[src/rtl/systolic_skew_feeder.sv]
// Edge feeder for the systolic PE array: takes one N-lane column per beat and
// drives the array edge with lane i delayed i cycles, then flushes and flags frame end.
module systolic_skew_feeder #(
  parameter int N  = 4,
  parameter int DW = 16
) (
  input  logic            clk,
  input  logic            rst,
  input  logic            in_valid,
  output logic            in_ready,
  input  logic [N*DW-1:0] in_data,
  input  logic            in_last,
  output logic [N*DW-1:0] out_data,
  output logic [N-1:0]    out_valid,
  output logic            busy,
  output logic            frame_done
);

  localparam int CW = $clog2(N);

  typedef enum logic [1:0] {
    IDLE   = 2'd0,
    STREAM = 2'd1,
    FLUSH  = 2'd2
  } state_t;

  state_t          state_r;
  state_t          state_nx_s;
  logic [CW-1:0]   cnt_r;
  logic [CW-1:0]   cnt_nx_s;
  logic            frame_done_r;
  logic            frame_done_nx_s;
  logic            accept_s;

  assign in_ready   = (state_r != FLUSH);
  assign busy       = (state_r != IDLE);
  assign frame_done = frame_done_r;
  assign accept_s   = in_valid && in_ready;

  // Control state, flush counter and frame_done pulse register.
  always_ff @(posedge clk) begin
    if (!rst) begin
      state_r      <= IDLE;
      cnt_r        <= {CW{1'b0}};
      frame_done_r <= 1'b0;
    end else begin
      state_r      <= state_nx_s;
      cnt_r        <= cnt_nx_s;
      frame_done_r <= frame_done_nx_s;
    end
  end

  // Next-state logic; the flush count is sized so done lands as lane N-1 shows the last element.
  always_comb begin
    state_nx_s      = state_r;
    cnt_nx_s        = cnt_r;
    frame_done_nx_s = 1'b0;
    case (state_r)
      IDLE, STREAM: begin
        if (accept_s && in_last) begin
          state_nx_s = FLUSH;
          cnt_nx_s   = CW'(N - 1);
        end else if (accept_s) begin
          state_nx_s = STREAM;
        end else begin
          state_nx_s = state_r;
        end
      end
      FLUSH: begin
        if (cnt_r == CW'(1)) begin
          state_nx_s      = IDLE;
          cnt_nx_s        = {CW{1'b0}};
          frame_done_nx_s = 1'b1;
        end else begin
          cnt_nx_s = cnt_r - CW'(1);
        end
      end
      default: begin
        state_nx_s = IDLE;
        cnt_nx_s   = {CW{1'b0}};
      end
    endcase
  end

  for (genvar i = 0; i < N; i++) begin : g_lane
    // Stage 0 is this lane's slice of the common input register; stages 1..i form the skew.
    logic [DW-1:0] d_r [i+1];
    logic [i:0]    v_r;

    // Free-running delay line; idle cycles shift in zero bubbles to keep lanes aligned.
    always_ff @(posedge clk) begin
      if (!rst) begin
        for (int k = 0; k <= i; k++) begin
          d_r[k] <= {DW{1'b0}};
        end
        v_r <= {(i+1){1'b0}};
      end else begin
        d_r[0] <= accept_s ? in_data[i*DW +: DW] : {DW{1'b0}};
        v_r[0] <= accept_s;
        for (int k = 1; k <= i; k++) begin
          d_r[k] <= d_r[k-1];
          v_r[k] <= v_r[k-1];
        end
      end
    end

    assign out_data[i*DW +: DW] = d_r[i];
    assign out_valid[i]         = v_r[i];
  end

endmodule
[config.mk]
export PLATFORM = asap7
export DESIGN_NAME = systolic_skew_feeder
export DESIGN_NICKNAME = d
export VERILOG_FILES = /design/src/rtl/systolic_skew_feeder.sv
export SDC_FILE = /design/constraint.sdc
export NUM_CORES = 1
export LEC_CHECK = 0
export BUFFER_PORTS_ARGS = -buffer_cell BUFx2_ASAP7_75t_R
export CAP_MARGIN = 20
export CORE_ASPECT_RATIO = 1.75
export CORE_UTILIZATION = 40
export CORNER = BC
export CTS_BUF_LIST = BUFx16f_ASAP7_75t_R
export DETAILED_ROUTE_END_ITERATION = 8
export HOLD_SLACK_MARGIN = 8.0
export PLACE_DENSITY = 0.63
export SYNTH_ARGS = -nofsm -noshare
export SYNTH_HDL_FRONTEND = slang
export SYNTH_SLANG_ARGS = --single-unit
[constraint.sdc]
# times in ps, capacitances in fF
create_clock -name clk -period 280 [get_ports clk]
set_clock_uncertainty 15 [all_clocks]
set_input_delay 84 -clock clk [delete_from_list [all_inputs] [get_ports clk]]
set_output_delay 84 -clock clk [all_outputs]
set_load 10 [all_outputs]
==> run_results.csv <==
group,metric,value,unit
routing,count_of_tritonroute_iterations_in_the_first_routing_pass,3,
worst_hold_path,min_delay_path_depth,1,
finish,area_growth,24.1,%
logic_synthesis,ys_top_cells_by_area,"DFFHQNx1_ASAP7_75t_R (64%), AND2x4_ASAP7_75t_R (9.4%), NOR2x1_ASAP7_75t_R (8.3%)",
worst_setup_path,critical_path.cell_chain,"INVx1 > NAND2x1 > BUFx2",
timing,final.period_utilization,95.7,%
logic_synthesis,post_synth_instance_area,77.4,µm²
worst_setup_path,worst-endpoint-required,181,ps
grt,grt_overflow_total,0,
timing,slew_violations,0,
routing,detail-route-antenna-nets,0,
worst_setup_path,worstSetupStartpointType,"register",
routing,m4WireLength,138,µm
placed_design,place.gp.congestion,0.553,
logic_synthesis,synth.largest_area_cell,"DFFHQNx1_ASAP7_75t_R",
timing,final_period_minus_worst_setup_slack,268,ps
routing,total_detailed_routing_wirelength,989,µm
job,maximum_capacitance_violations,0,
outcome,run_status,"completed",
timing,rsz_0062_raised_after_global_routing,"false",
worst_setup_path,worst_ep_arrival,169,ps
routing,detailroute.wirelength.m3,474,µm
placed_design,dpl_worst_slack,57.3,ps
routing,detail_route.wirelength.m2,288,µm
floorplan,x_dimension_of_the_die,12.5,µm
logic_synthesis,synth_instances,498,
placed_design,place_inst,724,
timing,layout_setup_ws,12.2,ps
floorplan,total_die_area,255,µm²
floorplan,die_h,20.4,µm
timing,slew_worst_pin,104,ps
clock_network,cts_sinks,169,
finish,final_design_area_no_fill,96.0,µm²
timing,hold_viol,0,
logic_synthesis,yosysWarningCount,2,
finish,final-instance-count-excl-fill,756,
grt,grt.busiest_layer,"M3",
logic_synthesis,yosysSeqAreaShare,63.7,%
clock_network,clkTransAtPathRegs,11,ps
timing,fmax,3730,MHz
logic_synthesis,ys_seq_elements,169,
floorplan,coreArea,190,µm²
routing,routedWlPerCell,1.31,µm
finish,layout-drive-gt1-share,44.1,%
clock_network,clk-insertion-delay-late,48,ps
clock_network,tritoncts_clock_tree,"done",
finish,num-fill-cells,872,
placed_design,hpwl_detailed,787,µm
worst_setup_path,critical_path_peak_fanout,8,
logic_synthesis,synth.top_cell.area_share,63.7,%
worst_setup_path,worst-path-stages,3,
floorplan,boundaryPins,139,
placed_design,post_dp_cell_area,87.1,µm²
logic_synthesis,distinct_cells_synth,18,
grt,grt.m4_usage,4.41,%
logic_synthesis,synthesis.area_per_instance,0.155,µm²
power_and_ir_drop,design_power_total,2.23,mW
worst_setup_path,cell_with_the_largest_stage_delay_on_the_worst_path,"DFFHQNx1_ASAP7_75t_R",
worst_setup_path,critical_path.n_buffers_inverters,2,
worst_setup_path,critical_path.top_delay_family,"flip-flops",
clock_network,clock-root-buffer,"BUFx16f_ASAP7_75t_R",
clock_network,ctsHoldBuffers,0,
logic_synthesis,synthesis.nets,566,
floorplan,initial_utilization,40.8,%
finish,final-seq-area,49.3,µm²
timing,setup_violations,0,
worst_hold_path,hold_path.class,"register to register",
timing,max_slew_margin,67.5,%
grt,first_pass_grt_wire_length,1.64,mm
grt,via_count_of_the_first_global_routing_pass,3740,
power_and_ir_drop,ir_worst_vdd,8.80,mV
routing,vias,3479,
clock_network,post_cts_resized,0,
floorplan,standard_cell_rows,67,
power_and_ir_drop,p_leak,60.1,nW
routing,first_iter_violations,83,
finish,diodes,0,
timing,finalSetupTns,0,ps
clock_network,htree_num_levels,4,
finish,finish.net_count,677,
placed_design,place.port_buffers,138,
worst_setup_path,setup.worst_path.end_class,"output port",
finish,multi_input_comb_area,18.9,µm²
grt,maximum_number_of_pins_on_one_net_before_global_route_repair,45,
routing,viasPerCell,4.60,
grt,grt_use_m2,8.07,%
grt,global_route.usage.m3,10.1,%
worst_setup_path,worst_r2r_path_depth,3,
clock_network,cts_max_path_buffers,2,
timing,hold_ws,12.8,ps
clock_network,cts_setup_buffers,0,
worst_setup_path,worst_path_largest_cell_delay,55,ps
worst_setup_path,path_class,"register to output port",
power_and_ir_drop,pwr_density_cell,23200,mW/mm²
routing,drc,0,
finish,final_core_util,50.7,%
grt,global_route.usage.total,5.22,%
clock_network,numCtsBuffers,17,
-- report_power, final --
part / internal [mW] / switching [mW]
Combinational: 0.0626 / 0.0832
Sequential: 0.947 / 0.0125
Clock: 0.665 / 0.457
Total: 1.67 / 0.553
-- per-layer routing --
| metal | part of all wire (%) | vias to the layer above |
|---|---|---|
| M1 | - | 1597 |
| M2 | 29 | 1625 |
| M3 | 48 | 176 |
| M4 | 14 | 81 |
| M5 | 8.8 | 0 |
| M6 | 0 | 0 |
| M7 | 0 | - |
-- placed cells by master, fill, tap and decap left out, types with 2 or more instances in the layout --
cell type,count
AND2x4_ASAP7_75t_R,50
AND3x1_ASAP7_75t_R,2
OA21x2_ASAP7_75t_R,3
INVx8_ASAP7_75t_R,3
CKINVDCx6p67_ASAP7_75t_R,3
BUFx2_ASAP7_75t_R,138
INVx1_ASAP7_75t_R,95
BUFx3_ASAP7_75t_R,3
OR3x1_ASAP7_75t_R,2
NOR2x1_ASAP7_75t_R,73
AND2x2_ASAP7_75t_R,40
BUFx6f_ASAP7_75t_R,3
INVx2_ASAP7_75t_R,2
AO21x1_ASAP7_75t_R,2
INVx5_ASAP7_75t_R,3
NAND2x1_ASAP7_75t_R,3
DFFHQNx1_ASAP7_75t_R,169
CKINVDCx5p33_ASAP7_75t_R,2
BUFx16f_ASAP7_75t_R,19
OA211x2_ASAP7_75t_R,3
-- flip-flops by register name, summed over array words and instances, names as in the netlist --
name	cells
g_lane.d_r	160
cnt_r	2
frame_done	1
state_r	2
g_lane.v_r	4
-- worst reg2reg max path, stage delays in order, from the launching register on --
cell and delay, ps:
DFFHQNx1_ASAP7_75t_R 55, OA211x2_ASAP7_75t_R 44, BUFx6f_ASAP7_75t_R 30, AND2x4_ASAP7_75t_R 34
-- layout make-up --
cell class | count | share of cell area, %
timing repair buffer | 144 | 11.2
sequential | 169 | 51.3
clock buffer | 19 | 6.35
multi-input combinational | 180 | 19.6
tap | 134 | 4.07
inverter | 97 | 4.45
clock inverter | 13 | 2.99
-- logic make-up (layout without fill, tap and decap cells) --
family	count (synthesis)	in the layout	share of synthesized area (%)
AOI/OAI and AO/OA	9	9	1.22
DFF	169	169	63.7
and+or+nand+nor	171	171	23.1
buffers and inverters	149	273	12.0
-- synth_stat cells --
cell type / count
BUFx2_ASAP7_75t_R: 43
OR3x1_ASAP7_75t_R: 2
INVx2_ASAP7_75t_R: 1
NAND2x1_ASAP7_75t_R: 3
AND2x2_ASAP7_75t_R: 40
AO21x1_ASAP7_75t_R: 2
INVx1_ASAP7_75t_R: 96
OA21x2_ASAP7_75t_R: 3
AND2x4_ASAP7_75t_R: 50
AND5x1_ASAP7_75t_R: 1
BUFx3_ASAP7_75t_R: 2
DFFHQNx1_ASAP7_75t_R: 169
AOI21x1_ASAP7_75t_R: 1
BUFx4f_ASAP7_75t_R: 1
OA211x2_ASAP7_75t_R: 3
BUFx12f_ASAP7_75t_R: 6
NOR2x1_ASAP7_75t_R: 73
AND3x1_ASAP7_75t_R: 2
-- final timing paths --
check	startpoint	end	slack [ps]
setup / recovery	state_r[1]$_SDFFE_PN0P_	in_ready	12
hold reg to reg	g_lane[3].d_r[0][11]$_SDFF_PN0_	g_lane[3].d_r[1][11]$_SDFF_PN0_	13
hold / removal	g_lane[3].d_r[0][11]$_SDFF_PN0_	g_lane[3].d_r[1][11]$_SDFF_PN0_	13
setup reg to reg	state_r[1]$_SDFFE_PN0P_	g_lane[2].d_r[0][11]$_SDFF_PN0_	90
Power figures use the tool's default switching activity.
